[config.mk]
export PLATFORM = ihp-sg13g2
export DESIGN_NAME = sram_bist_fail_logger
export DESIGN_NICKNAME = d
export VERILOG_FILES = /design/src/rtl/bist_log_pkg.sv /design/src/rtl/bist_log_fifo.sv /design/src/rtl/sram_bist_fail_logger.sv
export SDC_FILE = /design/constraint.sdc
export NUM_CORES = 1
export LEC_CHECK = 0
export ABC_CLOCK_PERIOD_IN_PS = 2500
export BUFFER_PORTS_ARGS = -buffer_cell sg13g2_buf_2
export CAP_MARGIN = 20
export CORE_AREA = 20 20 347 187
export DETAILED_ROUTE_END_ITERATION = 8
export DIE_AREA = 0 0 367 207
export SETUP_SLACK_MARGIN = 0.5
export SYNTH_ARGS = -nofsm -noshare
export SYNTH_HDL_FRONTEND = slang
export SYNTH_SLANG_ARGS = --single-unit
[constraint.sdc]
create_clock -name Clock -period 2.5 [get_ports Clock]
set_clock_uncertainty 0.15 [all_clocks]
set_input_delay 0.375 -clock Clock [delete_from_list [all_inputs] [get_ports Clock]]
set_output_delay 0.375 -clock Clock [all_outputs]
set_load 0.03 [all_outputs]
[src/rtl/bist_log_pkg.sv]
// Shared types for the SRAM BIST fail logger.
// BIST_LOG_SYNDROME_EN adds the 16-bit read^expected syndrome to each entry.
package bist_log_pkg;

    localparam int LOG_ADDR_W = 18;
    localparam int LOG_DATA_W = 16;

    typedef logic [1:0] state_t;

    localparam state_t S_IDLE    = 2'd0;
    localparam state_t S_CAPTURE = 2'd1;
    localparam state_t S_DRAIN   = 2'd2;
    localparam state_t S_DONE    = 2'd3;

    typedef struct packed {
        logic [LOG_ADDR_W-1:0] address;
`ifdef BIST_LOG_SYNDROME_EN
        logic [LOG_DATA_W-1:0] syndrome;
`endif
    } log_entry_t;

endpackage

[src/rtl/bist_log_fifo.sv]
// Small power-of-two FIFO with extra-MSB pointers and a combinational head.
// Entry width follows log_entry_t, so it shrinks without BIST_LOG_SYNDROME_EN.
module bist_log_fifo
    import bist_log_pkg::*;
#(
    parameter int  DEPTH   = 8,
    parameter type entry_t = log_entry_t
) (
    input  logic   clk,
    input  logic   rst,
    input  logic   clear,
    input  logic   push,
    input  logic   pop,
    input  entry_t wdata,
    output entry_t rdata,
    output logic   full,
    output logic   empty
);

    localparam int AW = $clog2(DEPTH);

    logic [AW:0] wr_ptr;
    logic [AW:0] rd_ptr;
    entry_t      mem [DEPTH];

    logic do_push;
    logic do_pop;

    assign do_push = push && !full && !clear;
    assign do_pop  = pop && !empty && !clear;

    always_ff @(posedge clk or posedge rst) begin
        if (rst) begin
            wr_ptr <= '0;
            rd_ptr <= '0;
        end else if (clear) begin
            wr_ptr <= '0;
            rd_ptr <= '0;
        end else begin
            if (do_push) wr_ptr <= wr_ptr + 1'b1;
            if (do_pop)  rd_ptr <= rd_ptr + 1'b1;
        end
    end

    always_ff @(posedge clk) begin
        if (do_push) mem[wr_ptr[AW-1:0]] <= wdata;
    end

    // Equal low bits: MSB decides whether the ring is full or empty.
    assign empty = (wr_ptr == rd_ptr);
    assign full  = (wr_ptr[AW] != rd_ptr[AW]) &&
                   (wr_ptr[AW-1:0] == rd_ptr[AW-1:0]);
    assign rdata = mem[rd_ptr[AW-1:0]];

endmodule

[src/rtl/sram_bist_fail_logger.sv]
// Logs the first LOG_DEPTH BIST miscompares and drains them afterwards.
// BIST_LOG_SYNDROME_EN stores and presents the per-entry syndrome.
module sram_bist_fail_logger
    import bist_log_pkg::*;
#(
    parameter int LOG_DEPTH   = 8,
    parameter int COUNT_WIDTH = 18
) (
    input  logic                   Clock,
    input  logic                   Reset,
    input  logic                   BIST_start,
    input  logic                   BIST_finish,
    input  logic                   cmp_valid,
    input  logic [17:0]            cmp_address,
    input  logic [15:0]            cmp_read_data,
    input  logic [15:0]            cmp_expected_data,
    output logic                   log_valid,
    input  logic                   log_ready,
    output logic [17:0]            log_address,
    output logic [15:0]            log_syndrome,
    output logic [COUNT_WIDTH-1:0] log_count,
    output logic                   log_overflow,
    output logic                   log_done
);

    state_t     state;
    logic       start_buf;
    logic       finish_buf;
    logic       start_edge;
    logic       finish_edge;
    logic       mismatch;
    logic       fifo_full;
    logic       fifo_empty;
    logic       fifo_push;
    logic       fifo_pop;
    log_entry_t wr_entry;
    log_entry_t head;

    assign start_edge  = BIST_start & ~start_buf;
    assign finish_edge = BIST_finish & ~finish_buf;
    assign mismatch    = cmp_valid && (cmp_read_data != cmp_expected_data);

    // A coincident start edge wins and the mismatch is dropped.
    assign fifo_push = (state == S_CAPTURE) && mismatch && !start_edge;
    assign fifo_pop  = log_valid && log_ready && !start_edge;

    always_comb begin
        wr_entry         = '0;
        wr_entry.address = cmp_address;
`ifdef BIST_LOG_SYNDROME_EN
        wr_entry.syndrome = cmp_read_data ^ cmp_expected_data;
`endif
    end

    bist_log_fifo #(
        .DEPTH   (LOG_DEPTH),
        .entry_t (log_entry_t)
    ) u_fifo (
        .clk   (Clock),
        .rst   (Reset),
        .clear (start_edge),
        .push  (fifo_push),
        .pop   (fifo_pop),
        .wdata (wr_entry),
        .rdata (head),
        .full  (fifo_full),
        .empty (fifo_empty)
    );

    always_ff @(posedge Clock or posedge Reset) begin
        if (Reset) begin
            state        <= S_IDLE;
            start_buf    <= 1'b0;
            finish_buf   <= 1'b0;
            log_count    <= '0;
            log_overflow <= 1'b0;
        end else begin
            start_buf  <= BIST_start;
            finish_buf <= BIST_finish;
            if (start_edge) begin
                state        <= S_CAPTURE;
                log_count    <= '0;
                log_overflow <= 1'b0;
            end else begin
                case (state)
                    S_CAPTURE: begin
                        if (mismatch) begin
                            if (log_count != {COUNT_WIDTH{1'b1}})
                                log_count <= log_count + 1'b1;
                            if (fifo_full) log_overflow <= 1'b1;
                        end
                        if (finish_edge) state <= S_DRAIN;
                    end
                    S_DRAIN: begin
                        if (fifo_empty) state <= S_DONE;
                    end
                    default: ;
                endcase
            end
        end
    end

    assign log_valid   = (state == S_DRAIN) && !fifo_empty;
    assign log_done    = (state == S_DONE);
    assign log_address = head.address;
`ifdef BIST_LOG_SYNDROME_EN
    assign log_syndrome = head.syndrome;
`else
    assign log_syndrome = 16'd0;
`endif

endmodule

[ihp-sg13g2_excerpts/config.mk]
# From ihp-sg13g2/config.mk (excerpt)
# The design's config.mk overrides what is set with ?=.
export DONT_USE_CELLS += \
sg13g2_lgcp_1 \
sg13g2_sighold \
sg13g2_slgcp_1 \
sg13g2_dfrbp_2
export CORE_MARGIN ?= 17.5
export PLACE_DENSITY ?= 0.65
export MIN_ROUTING_LAYER    ?= Metal2
export MAX_ROUTING_LAYER    ?= Metal5
[ihp-sg13g2_excerpts/tech.lef]
# From ihp-sg13g2/lef/sg13g2_tech.lef (excerpt)
LAYER Metal2
  TYPE ROUTING ;
  DIRECTION VERTICAL ;
  PITCH 0.48 ;
  WIDTH 0.20 ;
END Metal2
LAYER Metal3
  TYPE ROUTING ;
  DIRECTION HORIZONTAL ;
  PITCH 0.42 ;
  WIDTH 0.20 ;
END Metal3
LAYER Metal4
  TYPE ROUTING ;
  DIRECTION VERTICAL ;
  PITCH 0.48 ;
  WIDTH 0.20 ;
END Metal4
LAYER Metal5
  TYPE ROUTING ;
  DIRECTION HORIZONTAL ;
  PITCH 0.42 ;
  WIDTH 0.20 ;
END Metal5
# From ihp-sg13g2/lef/sg13g2_stdcell.lef (excerpt)
SITE CoreSite
  CLASS CORE ;
  SIZE 0.48 BY 3.78 ;
END CoreSite
[ihp-sg13g2_excerpts/setRC.tcl]
# From ihp-sg13g2/setRC.tcl (excerpt)
# kohm/um and pF/um, for estimates until the routed wires are extracted.
set_layer_rc -layer Metal2 -resistance 2.53519E-03 -capacitance 1.69121E-04
set_layer_rc -layer Metal3 -resistance 1.54329E-03 -capacitance 1.82832E-04
set_layer_rc -layer Metal4 -resistance 6.31424E-04 -capacitance 1.66454E-04
set_layer_rc -layer Metal5 -resistance 6.84051E-04 -capacitance 8.57431E-05
set_wire_rc -signal -resistance 2.07259E-03 -capacitance 1.73072E-04
set_wire_rc -clock -resistance 2.48603E-03 -capacitance 1.44812E-04
[ihp-sg13g2_excerpts/cells.lib]
/* Excerpt of the cell library that the flow read, with its values unchanged. It holds, for a
   selection of cell families, the type with the most instances after synthesis of run 1. It also
   covers part of the worst setup path after layout of run 1. Delay tables are given for some arcs
   of that path. Other cells, attributes and tables are omitted. */
/* ihp-sg13g2/lib/sg13g2_stdcell_typ_1p20V_25C.lib */
library (sg13g2_stdcell_typ_1p20V_25C) {
  delay_model : table_lookup;
  capacitive_load_unit (1,pf);
  leakage_power_unit : "1pW";
  time_unit : "1ns";
  voltage_unit : "1V";
  input_threshold_pct_fall : 50;
  input_threshold_pct_rise : 50;
  nom_temperature : 25;
  nom_voltage : 1.2;
  output_threshold_pct_fall : 50;
  output_threshold_pct_rise : 50;
  slew_lower_threshold_pct_fall : 20;
  slew_lower_threshold_pct_rise : 20;
  slew_upper_threshold_pct_fall : 80;
  slew_upper_threshold_pct_rise : 80;
  operating_conditions (sg13g2_stdcell_typ_1p20V_25C) {
    process : 1;
    temperature : 25;
    voltage : 1.2;
  }
  lu_table_template (TIMING_DELAY_7x7ds1) {
    variable_1 : input_net_transition;
    variable_2 : total_output_net_capacitance;
  }
  cell (sg13g2_buf_1) {
    area : 7.2576;
    cell_leakage_power : 110.317;
    pin (X) {
      direction : "output";
      function : "A";
    }
    pin (A) {
      direction : "input";
      capacitance : 0.00226339;
    }
  }
  cell (sg13g2_buf_2) {
    area : 9.072;
    pin (X) {
      direction : "output";
      function : "A";
      timing () {
        related_pin : "A";
        timing_sense : positive_unate;
        timing_type : combinational;
        cell_rise (TIMING_DELAY_7x7ds1) {
          index_1 ("0.0186, 0.0966, 0.174, 0.3294, 0.6408, 1.263, 2.5074");
          index_2 ("0.001, 0.0468, 0.078, 0.1296, 0.216, 0.36, 0.6");
          values ( \
            "0.0560683, 0.126202, 0.169967, 0.241918, 0.362315, 0.562233, 0.895548", \
            "0.0935084, 0.164723, 0.20844, 0.280341, 0.400506, 0.601202, 0.934418", \
            "0.117733, 0.190429, 0.234213, 0.306203, 0.42641, 0.626761, 0.960431", \
            "0.152792, 0.229717, 0.272788, 0.344359, 0.46425, 0.664215, 0.997503", \
            "0.200937, 0.287749, 0.330368, 0.401223, 0.520785, 0.719891, 1.05289", \
            "0.26609, 0.368462, 0.411913, 0.48229, 0.601108, 0.800279, 1.13212", \
            "0.354724, 0.48041, 0.528316, 0.600564, 0.719995, 0.917843, 1.24889" \
          );
        }
      }
    }
    pin (A) {
      direction : "input";
      capacitance : 0.00261926;
    }
  }
  cell (sg13g2_dfrbpq_1) {
    area : 48.9888;
    cell_leakage_power : 510.516;
    pin (Q) {
      direction : "output";
      function : "IQ";
      timing () {
        related_pin : "CLK";
        timing_sense : non_unate;
        timing_type : rising_edge;
        cell_rise (TIMING_DELAY_7x7ds1) {
          index_1 ("0.0186, 0.0966, 0.174, 0.3294, 0.6408, 1.263, 2.5074");
          index_2 ("0.001, 0.0234, 0.039, 0.0648, 0.108, 0.18, 0.3");
          values ( \
            "0.156312, 0.221556, 0.264872, 0.336742, 0.456284, 0.655461, 0.98727", \
            "0.193883, 0.259702, 0.303134, 0.374646, 0.494267, 0.693571, 1.02603", \
            "0.219552, 0.28525, 0.328671, 0.400172, 0.519756, 0.718981, 1.05283", \
            "0.258003, 0.323679, 0.367198, 0.438686, 0.558207, 0.75734, 1.0894", \
            "0.313349, 0.378983, 0.422406, 0.494019, 0.613563, 0.812697, 1.14462", \
            "0.389671, 0.455303, 0.498808, 0.570266, 0.689911, 0.889149, 1.22102", \
            "0.492522, 0.55849, 0.601935, 0.673454, 0.793027, 0.992345, 1.32417" \
          );
        }
      }
    }
    pin (CLK) {
      direction : "input";
      capacitance : 0.00276968;
    }
    pin (D) {
      direction : "input";
      capacitance : 0.00141962;
    }
    pin (RESET_B) {
      direction : "input";
      capacitance : 0.00508666;
    }
    ff (IQ,IQN) {
      clear : "RESET_B'";
      clocked_on : "CLK";
      next_state : "D";
    }
  }
  cell (sg13g2_mux2_1) {
    area : 18.144;
    cell_leakage_power : 246.339;
    pin (X) {
      direction : "output";
      function : "(!S*A0)+(S*A1)";
      timing () {
        related_pin : "A1";
        timing_sense : positive_unate;
        timing_type : combinational;
        cell_fall (TIMING_DELAY_7x7ds1) {
          index_1 ("0.0186, 0.0966, 0.174, 0.3294, 0.6408, 1.263, 2.5074");
          index_2 ("0.001, 0.0234, 0.039, 0.0648, 0.108, 0.18, 0.3");
          values ( \
            "0.0969935, 0.171768, 0.209285, 0.267736, 0.364094, 0.52397, 0.790293", \
            "0.128675, 0.204437, 0.242149, 0.300674, 0.397011, 0.557194, 0.823168", \
            "0.152699, 0.230586, 0.268573, 0.327502, 0.423945, 0.58401, 0.850178", \
            "0.188545, 0.271794, 0.310339, 0.370033, 0.467021, 0.627078, 0.893433", \
            "0.239042, 0.332715, 0.372456, 0.432614, 0.529993, 0.690466, 0.957403", \
            "0.306832, 0.41617, 0.459313, 0.521213, 0.618894, 0.779639, 1.04617", \
            "0.400154, 0.532625, 0.581955, 0.649399, 0.748703, 0.910653, 1.17651" \
          );
        }
      }
    }
    pin (A0) {
      direction : "input";
      capacitance : 0.00278055;
    }
    pin (A1) {
      direction : "input";
      capacitance : 0.00288461;
    }
    pin (S) {
      direction : "input";
      capacitance : 0.00505031;
    }
  }
}
* After elaboration in Yosys (flattened, before gate mapping)
Memory sizes are Yosys's and may differ from the RTL's.
Index checks and enable logic that the tools add are counted.
** Cells by class
- Add/sub/neg operators :: 3
- Multiply operators :: 0
- Divide/modulo/power cells :: 0
- $lt $le $gt $ge :: 0
- Eq/ne operators :: 10
- Shift-type cells :: 0
- Mux-type cells :: 18
- Bitwise logic cells :: 4
- Reductions and logical operators :: 24
** Operators with widths (number)
- 18-bit 2-to-1 mux :: 4
- 18-bit by 1-bit adder with 18-bit output, second input constant :: 1
- 18-bit inequality test, second input constant :: 1
- 4-bit 2-to-1 mux :: 4
- 16-bit inequality test :: 1
- 2-bit nonzero test :: 6
- 1-bit logical AND :: 11
- 3-bit AND reduction :: 3
- 4-bit by 1-bit adder with 4-bit output, second input constant :: 2
- 1-bit 2-to-1 mux :: 6
- 2-bit 2-to-1 mux :: 3
- 2-bit equality test, second input constant :: 2
- 4-bit equality test :: 1
- 2-bit one-hot mux with 2 select lines :: 1
- 3-bit equality test :: 1
- 1-bit logical NOT :: 3
- 3-bit by 1-bit inequality test with 1-bit output, second input constant :: 1
- 3-bit by 2-bit inequality test with 1-bit output, second input constant :: 1
- 3-bit nonzero test :: 1
- 1-bit bitwise AND :: 2
- 2-bit by 1-bit equality test with 1-bit output, second input constant :: 1
- 1-bit inverter :: 2
- 1-bit inequality test :: 1
** Word-level totals
- Register bits after elaboration :: 31
- Latch bits :: 0
- Bits in writable memories :: 144
- Bits in read-only memories :: 0
- Output and inout bits :: 55
- Word-level logic and storage cells :: 67
- Memories kept :: 1
** Memory list
- u_fifo.mem :: depth 8, bits a word 18, read ports 1, clocked after memory_dff 0, write ports 1, line bist_log_fifo.sv:24 : entry_t mem [DEPTH];

* Depth between registers and ports, before layout
Gate-level depths: netlist of run 1.
- Word-level depth :: 9
- Depth in mapped cells :: 10
- Gate-level depth less buffers :: 5

* Modules after synthesis
Synthesis of run 1 repeated with hierarchy kept, for this count alone.
** Unflattened totals
- Cell total of the unflattened synthesis :: 655
- Area, all modules :: 16053.8 sq um
** By module, submodules not included
- bist_log_fifo :: times used 1, cells each 459, area an instance 13143.5 sq um, sequential area each 7446.3 sq um
- sram_bist_fail_logger :: times used 1, cells each 196, area an instance 2910.3 sq um, sequential area each 1126.7 sq um

* Worst setup path before layout of run 1
Ideal clock, no wire load.
- Path kind :: reg2out
- Start :: register u_fifo.rd_ptr[0]
- End :: output port log_address[0]
- Arrival :: 1140 ps
- Data required time :: 1975 ps
- Slack :: 835 ps
- Stages on the path, launching flop included :: 6
- Path buffers :: 3
- Cell sequence :: dfrbpq_1 buf_2 buf_2 buf_2 mux4_1 mux2_1
** Between the ends
- Word-level cells in the longest chain between the ends :: 1
** RTL lines
- start: declaration :: line bist_log_fifo.sv:23 : logic [AW:0] rd_ptr;
- start signal: assignment :: line bist_log_fifo.sv:41 : if (do_pop) rd_ptr <= rd_ptr + 1'b1;
- memory 8 x 18 bit
- end: declaration :: line sram_bist_fail_logger.sv:19 : output logic [17:0] log_address,
No other way between the ends.

* Worst setup path in the final report of run 1
- Start :: register u_fifo.rd_ptr[0]
- End :: output port log_address[10]
The elaborated chain is that of the path after synthesis.

* Cells and area after synthesis of run 1, for the excerpt's cell types
** Cells by type
- dfrbpq_1 :: number 175, area 8573.0 sq um
- mux2_1 :: number 171, area 3102.6 sq um
- buf_1 :: number 51, area 370.1 sq um
- buf_2 :: number 7, area 63.5 sq um
- other types (30) :: number 243, area 3766.7 sq um
- total :: number 647, area 15876.0 sq um

* Cell delays on the worst setup path of the routed design of run 1
Extracted parasitics: loads include the wires, and delays are computed at the effective capacitance, not at the whole load.
** Launch
- Path kind :: reg2out
- Launch clock arrival :: 0.2836 ns
** Arcs
- dfrbpq_1 :: timing arc CLK->Q, transitions rise->rise, input wire delay 0.0000 ns, input transition 0.0210 ns, load 0.0345 pF, arc delay 0.2532 ns, output arrival 0.5368 ns
- buf_8 :: timing arc A->X, transitions rise->rise, input wire delay 0.0003 ns, input transition 0.1451 ns, load 0.0676 pF, arc delay 0.1352 ns, output arrival 0.6724 ns
- buf_2 :: timing arc A->X, transitions rise->rise, input wire delay 0.0017 ns, input transition 0.0497 ns, load 0.0637 pF, arc delay 0.1645 ns, output arrival 0.8386 ns
- mux4_1 :: timing arc S0->X, transitions rise->fall, input wire delay 0.0004 ns, input transition 0.1360 ns, load 0.0046 pF, arc delay 0.2601 ns, output arrival 1.0991 ns
- mux2_1 :: timing arc A1->X, transitions fall->fall, input wire delay 0.0000 ns, input transition 0.0432 ns, load 0.0130 pF, arc delay 0.1472 ns, output arrival 1.2463 ns
- buf_2 :: timing arc A->X, transitions fall->fall, input wire delay 0.0002 ns, input transition 0.0634 ns, load 0.0329 pF, arc delay 0.1249 ns, output arrival 1.3715 ns
** End of the path
- Arrival :: 1.3720 ns
- Data required time :: 1.9750 ns
- Slack :: 0.6030 ns

==> flow_metrics.py, run 1 <==
metrics = {
    "layout": {
        "finalNonFillerCells": 945,
        "final_common_cell": "dfrbpq_1",
        "num-nets-final": 988,
        "drive_above_1_share_pct": 18.52,
        "synthToLayoutAreaGrowth_pct": 24.85,
        "final_cell_mix": "174 x dfrbpq_1, 171 x mux2_1, 144 x tiehi, 107 x buf_2, 49 x buf_16",
        "n_antenna_cell": 0,
        "fillCellCount": 3179,
    },
    "critical_path": {
        "end_kind": "output pin",
        "cp_cell_sequence": "buf_8, buf_2, mux4_1, mux2_1, buf_2",
        "cp_data_arrival_time_ns": 1.37,
        "cp_max_fo": 8,
        "reg2regPathDepth": 7,
        "required_ns": 1.98,
        "rr_startpoint": "u_fifo.wr_ptr[1]$_DFFE_PP0P_",
        "worst-setup-path-type": "reg2out",
        "crit_slowest_cell": "mux4_1",
        "r2r_end": "u_fifo.mem[3][4]$_DFFE_PP_",
        "r2r_setup_slack_ns": 0.65,
        "crit_top_cell": "buf_2",
        "path_buf_inv": 3,
        "cp_top_family": "buffers and inverters",
        "max_stage_delay_ns": 0.26,
        "start_kind": "flop",
    },
    "yosys": {
        "yosys_most_used_dff": "dfrbpq_1",
        "ys_types": 34,
        "synth_area_per_cell_um2": 24.54,
        "synth_area_leaders": "dfrbpq_1 54%, mux2_1 20%, mux4_1 8.6%",
        "synth_area_um2": 15880,
        "synthCells": 647,
        "synth_top_area_cell": "dfrbpq_1",
        "ys_seq_area_share_pct": 54.00,
        "yosys_warnings": 1,
        "ys_seq_elements": 175,
        "synth_top_area_share_pct": 54.00,
    },
    "hold_path": {
        "min_from": "BIST_start",
        "hp-class": "in2reg",
        "hold_depth": 1,
        "hold-path-endpoint": "start_buf$_DFF_PP0_",
    },
    "detailed_routing": {
        "first_iter_violations": 264,
        "routed-via-count": 5555,
        "top_layer_used": "Metal4",
        "drc": 0,
        "vias_per_cell": 5.878,
        "drt_pass1_iterations": 4,
        "metal3WireLength_um": 10880,
        "wl_metal4_um": 559,
        "wire_per_inst_um": 30.37,
        "metal2_length_um": 17260,
        "ant_nets": 0,
        "wl_um": 28700,
    },
    "placed_design": {
        "dpl.cell_count": 875,
        "dp_hpwl_um": 21220,
        "port_buffers": 94,
        "gp_congestion": 0.4702,
    },
    "grt": {
        "grt-ovfl-total": 0,
        "grt_pass1_vias": 6085,
        "antenna_found_initial": 0,
        "track_usage_pct": 4.999,
        "grt_max_degree": 17,
        "grt_first_pass_wirelength_um": 44020,
    },
    "timing": {
        "fin_tns_setup_ns": 0,
        "drv_fanout": 1,
        "rsz0062_at_grt": "false",
        "relSlewSlack_pct": 86.33,
        "drv_slew": 0,
        "max_freq_mhz": 527.2,
        "worst_pin_slew_ns": 0.3427,
        "fin_crit_sh_pct": 75.88,
        "hold_viol_final": 0,
        "period_needed_ns": 1.897,
        "setup_violations": 0,
    },
    "clock_network": {
        "clkSinkCount": 175,
        "cts_hold_buf": 0,
        "clockRootBuffer": "buf_16",
        "htree_levels": 5,
        "numCtsBuffers": 49,
        "clk_latency_ns": 0.29,
        "clk_pin_slew_ns": 0.02,
        "cts_tree": "built",
        "clk_path_buf_depth": 3,
    },
    "run": {
        "drv_cap": 0,
    },
    "outcome": {
        "status": "complete, but fails checks",
        "violations": "max-fanout violations",
    },
    "floorplanning": {
        "die_w_um": 367,
        "die_h_um": 207,
        "io_pins": 111,
        "die_area_um2": 75970,
        "start_util_pct": 29.92,
        "rows": 43,
        "n_tap_cell": 0,
        "placeableCoreArea_um2": 53050,
    },
    "power": {
        "vdd_drop_max_mv": 10.31,
        "leakage_nw": 2223,
        "powerDensity_nw_per_um2": 542.1,
        "p_total_mw": 10.75,
    },
}
## worst max-delay path by stage
stage / end / slack (ns) / start / depth (start not counted)
floorplan: log_address[0] / 0.84 / u_fifo.rd_ptr[0]$_DFFE_PP0P_ / 5
global placement: u_fifo.mem[3][1]$_DFFE_PP_ / 0.40 / cmp_read_data[5] / 8
detailed placement: u_fifo.mem[7][17]$_DFFE_PP_ / 0.31 / cmp_read_data[3] / 7
CTS: log_address[7] / 0.49 / u_fifo.rd_ptr[2]$_DFFE_PP0P_ / 4
global route: log_address[3] / 0.52 / u_fifo.rd_ptr[0]$_DFFE_PP0P_ / 5
finish: log_address[10] / 0.60 / u_fifo.rd_ptr[0]$_DFFE_PP0P_ / 5
## worst reg2reg max path: stages, from the launching register on
cell	delay, ns
dfrbpq_1	0.25
xor2_1	0.18
or4_1	0.21
and2_1	0.17
nand3_1	0.29
buf_4	0.22
buf_8	0.12
mux2_1	0.13
## Yosys cell counts, types with 8 or more instances
library cell  instances
buf_8                14
xor2_1               20
nor3_1               12
nor2_1               22
o21ai_1              18
mux4_1               36
buf_1                51
buf_4                 8
mux2_1              171
inv_1                13
nand4_1              13
a21oi_1              15
and2_1               11
dfrbpq_1            175
nand3_1              12
## per-layer routing
metal	vias up	track usage, %
Metal4	0	0.04528
Metal3	73	7.240
Metal5	-	0
Metal2	2566	13.38
Metal1	2916	-
## state kept, by name, summed over array words and instances, names as in the netlist
name	flops
u_fifo.mem	144
log_count	18
u_fifo.rd_ptr	4
u_fifo.wr_ptr	4
state	2
finish_buf	1
log_overflow	1
start_buf	1
## what timing repair did
| item | in CTS | in global routing |
|---|---|---|
| resized for setup | 15 | 6 |
| pin swaps | 1 | 0 |
| endpoints found under the hold margin | 0 | 0 |
| setup buffers | 3 | 3 |
| endpoints found under the setup margin | 21 | 60 |
## kinds of logic (layout without fill, tap and decap cells)
family                 Yosys count  count (layout)  share of synthesized area [%]
AO/OA/AOI/OAI                   35              35                          2.046
XOR/XNOR                        24              24                          2.194
buffers and inverters           94             234                          6.274
flip-flops                     175             175                          54.00
multiplexers                   207             207                          28.18
other                            2             160                        0.09143
AND/OR/NAND/NOR                110             110                          7.211
## report_power, final
group / total [mW] / internal (mW) / switching, mW
logic: 1.84 / 1.07 / 0.778
clock network: 3.94 / 2.86 / 1.08
registers: 4.96 / 4.72 / 0.242
## stage by stage
stage               util (%)  cell area, µm²  hold slack, ns  worst slack, ns
detailed placement     32.79           17400          0.1411           0.3101
finish                 37.36           19820         0.04428           0.6030
CTS                    37.26           19770         0.02197           0.4887
global route           37.36           19820         0.01455           0.5184
global placement       32.79           17400          0.1353           0.4023
floorplan                  -           17020          0.1486           0.8353
## cell type report
class	instances	area, µm²	share of cell area, %
sequential	175	8575	43.26
multi-input combinational	376	6292	31.75
clock buffer	49	2223	11.21
timing repair buffer	157	1417	7.149
tie	160	1161	5.859
clock inverter	15	81.65	0.4119
inverter	13	70.76	0.3570
(Power assumes the default switching activity.)
==> run 2, diff against run 1 <==
ABC_CLOCK_PERIOD_IN_PS = 1500   (was 2500)
clock period = 1.5 ns   (was 2.5 ns; I/O delays follow)
==> run 2 against run 1 <==
The run ends with max-fanout violations, negative setup slack unresolved. First-iteration DRC count increased by 34%. Die area is the same. Sequential share of layout area down 6.8 points. Cell area rose by 19%. Critical path type is now reg2reg. Largest cell class unchanged.
==> flow_metrics.py, run 2 (synthesized netlist as in run 1, its figures left out) <==
metrics = {
    "outcome": {
        "status": "complete, but fails checks",
        "violations": "max-fanout violations, negative setup slack",
    },
    "timing": {
        "relSlewSlack_pct": 89.99,
        "worst_pin_slew_ns": 0.2510,
        "finalWorstSetupSlack_ns": -0.1751,
        "period_needed_ns": 1.675,
        "fin_tns_setup_ns": -15.86,
        "drv_fanout": 1,
        "fin_crit_sh_pct": 111.7,
        "drv_slew": 0,
        "hold_viol_final": 0,
        "rsz0062_at_grt": "true",
        "max_freq_mhz": 597.0,
        "setup_violations": 165,
    },
    "placed_design": {
        "gp_congestion": 0.4840,
        "dpl.cell_count": 929,
        "pre_cts_slack_ns": -0.2514,
        "port_buffers": 94,
        "dp_hpwl_um": 22310,
    },
    "floorplanning": {
        "rows": 43,
        "die_h_um": 207,
        "die_area_um2": 75970,
        "n_tap_cell": 0,
        "start_util_pct": 29.92,
        "die_w_um": 367,
        "io_pins": 111,
        "placeableCoreArea_um2": 53050,
    },
    "critical_path": {
        "r2r_end": "u_fifo.mem[2][6]$_DFFE_PP_",
        "cp_data_arrival_time_ns": 1.70,
        "r2r_setup_slack_ns": -0.18,
        "start_kind": "flop",
        "end_kind": "flop",
        "worst-setup-path-type": "reg2reg",
        "rr_startpoint": "u_fifo.rd_ptr[0]$_DFFE_PP0P_",
        "required_ns": 1.52,
        "cp_max_fo": 7,
        "reg2regPathDepth": 11,
    },
    "clock_network": {
        "clk_pin_slew_ns": 0.02,
        "clkSinkCount": 175,
        "clk_latency_ns": 0.29,
        "numCtsBuffers": 49,
        "clk_path_buf_depth": 3,
        "cts_tree": "built",
        "clockRootBuffer": "buf_16",
        "htree_levels": 5,
    },
    "layout": {
        "largest_reg_flops": 144,
        "drive_above_1_share_pct": 29.95,
        "final_common_cell": "mux2_1",
        "n_antenna_cell": 0,
        "synthToLayoutAreaGrowth_pct": 48.64,
        "num-nets-final": 1108,
        "finalNonFillerCells": 1065,
        "final_cell_mix": "163 x mux2_1, 153 x dfrbpq_1, 144 x tiehi, 90 x buf_16, 84 x buf_2",
        "fillCellCount": 2845,
        "fin_util_pct": 44.48,
    },
    "grt": {
        "antenna_found_initial": 0,
        "top_usage_layer": "Metal2",
        "grt_first_pass_wirelength_um": 49130,
        "grt-ovfl-total": 0,
        "grtUsagemetal4_pct": 0.1415,
        "grt_pass1_vias": 6598,
        "track_usage_pct": 5.591,
        "grt_max_degree": 17,
        "grt.metal3_usage_pct": 8.017,
        "grtUsagemetal2_pct": 14.97,
    },
    "power": {
        "p_sw_mw": 3.832,
        "p_comb_share_pct": 23.0,
        "leakage_nw": 2112,
        "p_total_mw": 19.30,
        "vdd_drop_max_mv": 13.62,
        "pwr-share-seq_pct": 42.8,
        "powerDensity_nw_per_um2": 817.7,
        "p_clk_share_pct": 34.1,
        "sw_frac_of_total_pct": 19.86,
        "intPower_mw": 15.46,
    },
    "detailed_routing": {
        "drt_pass1_iterations": 4,
        "wl_um": 33240,
        "drc": 0,
        "wire_per_inst_um": 31.21,
        "routed-via-count": 6281,
        "first_iter_violations": 354,
        "ant_nets": 0,
        "vias_per_cell": 5.898,
    },
    "hold_path": {
        "hp-class": "in2async",
    },
    "run": {
        "drv_cap": 0,
    },
}
run 2: through the flow:
step | hold WS, ns | cell area [µm²]
5_1_grt | 0.007827 | 23600
3_3_place_gp | 0.1370 | 18380
3_5_place_dp | 0.1461 | 18380
2_1_floorplan | 0.1072 | 17470
6_report | 0.04057 | 23600
4_1_cts | 0.003265 | 22890
run 2: area by class of cell:
type	count	area (µm²)	area share, %
Tie cell	160	1161	4.921
Sequential cell	175	8613	36.50
Clock inverter	15	81.65	0.3460
Multi-Input combinational cell	376	6452	27.34
Clock buffer	49	2223	9.419
Timing Repair Buffer	277	4993	21.16
Inverter	13	74.39	0.3152
run 2: worst max path at each step:
stage          slack [ns]                    startpoint                     endpoint  cells past startpoint
2_1_floorplan        0.01  u_fifo.wr_ptr[1]$_DFFE_PP0P_  u_fifo.mem[7][10]$_DFFE_PP_                     10
3_3_place_gp        -0.26              cmp_read_data[5]   u_fifo.mem[5][3]$_DFFE_PP_                      8
3_5_place_dp        -0.25              cmp_read_data[6]    log_count[15]$_DFFE_PP0P_                      8
4_1_cts             -0.12  u_fifo.rd_ptr[0]$_DFFE_PP0P_               log_address[8]                      6
5_1_grt             -0.23  u_fifo.rd_ptr[0]$_DFFE_PP0P_   u_fifo.mem[0][9]$_DFFE_PP_                     11
6_report            -0.18  u_fifo.rd_ptr[0]$_DFFE_PP0P_   u_fifo.mem[2][6]$_DFFE_PP_                     11
run 2: critical path: stages, from the launching register on:
cell	delay, ns
dfrbpq_2	0.21
buf_8	0.08
xor2_1	0.14
or4_1	0.17
buf_1	0.10
nand2_2	0.05
buf_2	0.09
nor4_2	0.12
buf_8	0.14
buf_16	0.09
buf_1	0.08
mux2_1	0.16
run 2: what timing repair did:
action | CTS | global route
setup endpoints to repair | 211 | 208
pin swaps | 29 | 15
endpoints found under the hold margin | 13 | 15
setup buffers | 39 | 24
gates resized for setup | 217 | 55
hold buffers | 5 | 4
cloned | 0 | 0
run 2: power by group through the flow:
| stage | Combinational, mW | Clock (mW) | Sequential [mW] |
|---|---|---|---|
| after floorplan | 2.59 | 0 | 8.18 |
| after global placement | 3.28 | 0 | 8.26 |
| after detailed placement | 3.32 | 0 | 8.29 |
| after CTS | 4.17 | 6.62 | 8.27 |
| after global routing | 4.71 | 6.84 | 8.34 |
| final | 4.45 | 6.59 | 8.26 |
run 2: routing by layer:
metal	part of all wire (%)	vias up	wire length, µm
Metal1	-	3175	-
Metal2	58	2925	19280
Metal3	39	178	12800
Metal4	3.5	3	1150
Metal5	0.015	-	5
==> run 3, diff against run 2 <==
ABC_CLOCK_PERIOD_IN_PS = 1650   (was 1500)
CTS_BUF_LIST = sg13g2_buf_16   (was unset)
GPL_TIMING_DRIVEN = 0   (was unset)
clock period = 1.65 ns   (was 1.5 ns; I/O delays follow)
==> run 3 against run 2 <==
The flow still finishes with violations (max-fanout violations, negative setup slack). Largest power group unchanged. Wire length rose by 9.7%. Global-route usage grew 0.64 points. Power decreased by 6.9%. Non-clock buffer count is 32 higher.
==> flow_metrics.py, run 3 (synthesized netlist as in run 1, its figures left out) <==
metrics = {
    "placed_design": {
        "gp_congestion": 0.4844,
        "port_buffers": 76,
        "dp_hpwl_um": 23800,
        "pre_cts_slack_ns": -0.8898,
    },
    "floorplanning": {
        "n_tap_cell": 0,
        "start_util_pct": 29.92,
        "placeableCoreArea_um2": 53050,
        "die_h_um": 207,
        "die_w_um": 367,
        "rows": 43,
        "die_area_um2": 75970,
        "io_pins": 111,
    },
    "critical_path": {
        "path_buf_inv": 6,
        "cp_data_arrival_time_ns": 1.37,
        "cp_cell_sequence": "buf_8, buf_16, buf_16, buf_16, buf_16, mux4_1, mux2_2, buf_8",
        "end_kind": "output pin",
        "required_ns": 1.25,
        "crit_slowest_cell": "mux4_1",
        "max_stage_delay_ns": 0.28,
        "crit_top_cell": "buf_16",
        "reg2regPathDepth": 13,
        "cp_top_family": "buffers and inverters",
        "worst-path-stages": 8,
        "worst-setup-path-type": "reg2out",
        "start_kind": "flop",
        "cp_max_fo": 8,
    },
    "grt": {
        "antenna_found_initial": 0,
        "grt_max_degree": 17,
        "grt_pass1_vias": 6935,
        "track_usage_pct": 6.231,
        "grt_first_pass_wirelength_um": 54130,
        "grt-ovfl-total": 0,
    },
    "power": {
        "sw_frac_of_total_pct": 20.26,
        "p_clk_share_pct": 33.5,
        "pwr-share-seq_pct": 41.9,
        "p_sw_mw": 3.640,
        "powerDensity_nw_per_um2": 743.6,
        "leakage_nw": 2087,
        "p_comb_share_pct": 24.6,
        "vdd_drop_max_mv": 13.55,
        "p_total_mw": 17.96,
        "intPower_mw": 14.32,
    },
    "layout": {
        "num-nets-final": 1140,
        "largest_reg_flops": 144,
        "synthToLayoutAreaGrowth_pct": 52.16,
        "fillCellCount": 2799,
        "drive_above_1_share_pct": 29.72,
        "final_common_cell": "mux2_1",
        "n_antenna_cell": 0,
        "final_cell_mix": "162 x mux2_1, 159 x dfrbpq_1, 144 x tiehi, 98 x buf_16, 88 x buf_1",
    },
    "timing": {
        "hold_viol_final": 0,
        "worst_pin_slew_ns": 0.2711,
        "max_freq_mhz": 565.0,
        "finalWorstSetupSlack_ns": -0.1198,
        "rsz0062_at_grt": "true",
        "drv_fanout": 1,
        "setup_violations": 77,
        "period_needed_ns": 1.770,
        "relSlewSlack_pct": 89.19,
        "fin_crit_sh_pct": 107.3,
        "drv_slew": 0,
    },
    "clock_network": {
        "clk_latency_ns": 0.29,
        "clockRootBuffer": "buf_16",
        "clkSinkCount": 175,
        "htree_levels": 5,
        "clk_path_buf_depth": 3,
        "cts_tree": "built",
        "clk_pin_slew_ns": 0.02,
        "numCtsBuffers": 49,
    },
    "detailed_routing": {
        "ant_nets": 0,
        "wire_per_inst_um": 33.22,
        "first_iter_violations": 375,
        "routed-via-count": 6468,
        "drt_pass1_iterations": 4,
        "vias_per_cell": 5.896,
        "drc": 0,
        "wl_um": 36450,
    },
    "outcome": {
        "violations": "max-fanout violations, negative setup slack",
        "status": "complete, but fails checks",
    },
    "hold_path": {
        "hold_depth": 2,
        "hp-class": "in2reg",
    },
    "run": {
        "drv_cap": 0,
    },
}
## run 3: cell types whose count changed in the layout (fill, tap and decap cells not counted), sizes merged
cell | previous run | this run
dlygate4sd3 | 9 | 2
buf | 317 | 356
## run 3: layer usage
| metal | wire (µm) | part of all wire [%] | vias up | GRT usage (%) |
|---|---|---|---|---|
| Metal5 | 4 | 0.011 | - | 0 |
| Metal2 | 21750 | 60 | 3062 | 16.85 |
| Metal3 | 13600 | 37 | 161 | 8.837 |
| Metal1 | - | - | 3243 | - |
| Metal4 | 1095 | 3.0 | 2 | 0.1245 |
## run 3: final timing paths
| path | slack [ns] | start | to |
|---|---|---|---|
| worst min register to register | 0.15 | log_overflow$_DFFE_PP0P_ | log_overflow$_DFFE_PP0P_ |
| worst max-delay path | -0.12 | u_fifo.rd_ptr[0]$_DFFE_PP0P_ | log_address[3] |
| worst max register to register | -0.07 | u_fifo.rd_ptr[0]$_DFFE_PP0P_ | u_fifo.mem[5][10]$_DFFE_PP_ |
| min in group asynchronous | 0.22 | Reset | u_fifo.rd_ptr[3]$_DFFE_PP0P_ |
| worst min-delay path | 0.09 | cmp_address[15] | u_fifo.mem[6][15]$_DFFE_PP_ |
| max in group asynchronous | 0.79 | Reset | u_fifo.wr_ptr[3]$_DFFE_PP0P_ |
## run 3: cell type report
type | instances | area [µm²] | area share, %
repair buffers | 228 | 4102 | 16.98
tie cells | 160 | 1161 | 4.807
clock buffers | 49 | 2223 | 9.201
flip-flops and latches | 175 | 8602 | 35.61
clock inverters | 15 | 81.65 | 0.3380
multi-input cells | 376 | 6474 | 26.80
plain buffers | 81 | 1442 | 5.971
inverters | 13 | 70.76 | 0.2929
## run 3: per-stage QoR
step / utilization, % / cells / hold WS, ns / area (µm²) / TNS, ns
3_5_place_dp: 34.78 / 924 / 0.1484 / 18450 / -93.82
6_report: 45.53 / 1097 / 0.09479 / 24160 / -3.477
2_1_floorplan: - / 805 / 0.1297 / 17450 / 0
4_1_cts: 44.57 / 1073 / 0.07069 / 23640 / -3.272
3_3_place_gp: 34.19 / 881 / 0.1424 / 18140 / -9.831
5_1_grt: 45.53 / 1097 / 0.07932 / 24160 / -9.675
## run 3: timing repair
action / CTS / global route
hold buffers: 2 / 0
setup buffers: 83 / 24
endpoints found under the setup margin: 192 / 195
pin swaps: 40 / 30
hold endpoints to repair: 2 / 0
gates resized for setup: 243 / 39
## run 3: power by group through the flow
stage / registers, mW / clock network [mW] / logic, mW
floorplan: 7.44 / 0 / 2.37
global placement: 7.51 / 0 / 2.97
detailed placement: 7.55 / 0 / 3.08
CTS: 7.50 / 6.04 / 4.13
global route: 7.60 / 6.24 / 4.65
finish: 7.53 / 6.02 / 4.41
## run 3: worst reg2reg max path: cells and delay by family (launching register included)
| family | cells | stage delay [ns] |
|---|---|---|
| flops | 1 | 0.19 |
| buf+inv | 8 | 0.67 |
| simple gates | 3 | 0.33 |
| xor+xnor | 1 | 0.13 |
| mux | 1 | 0.13 |
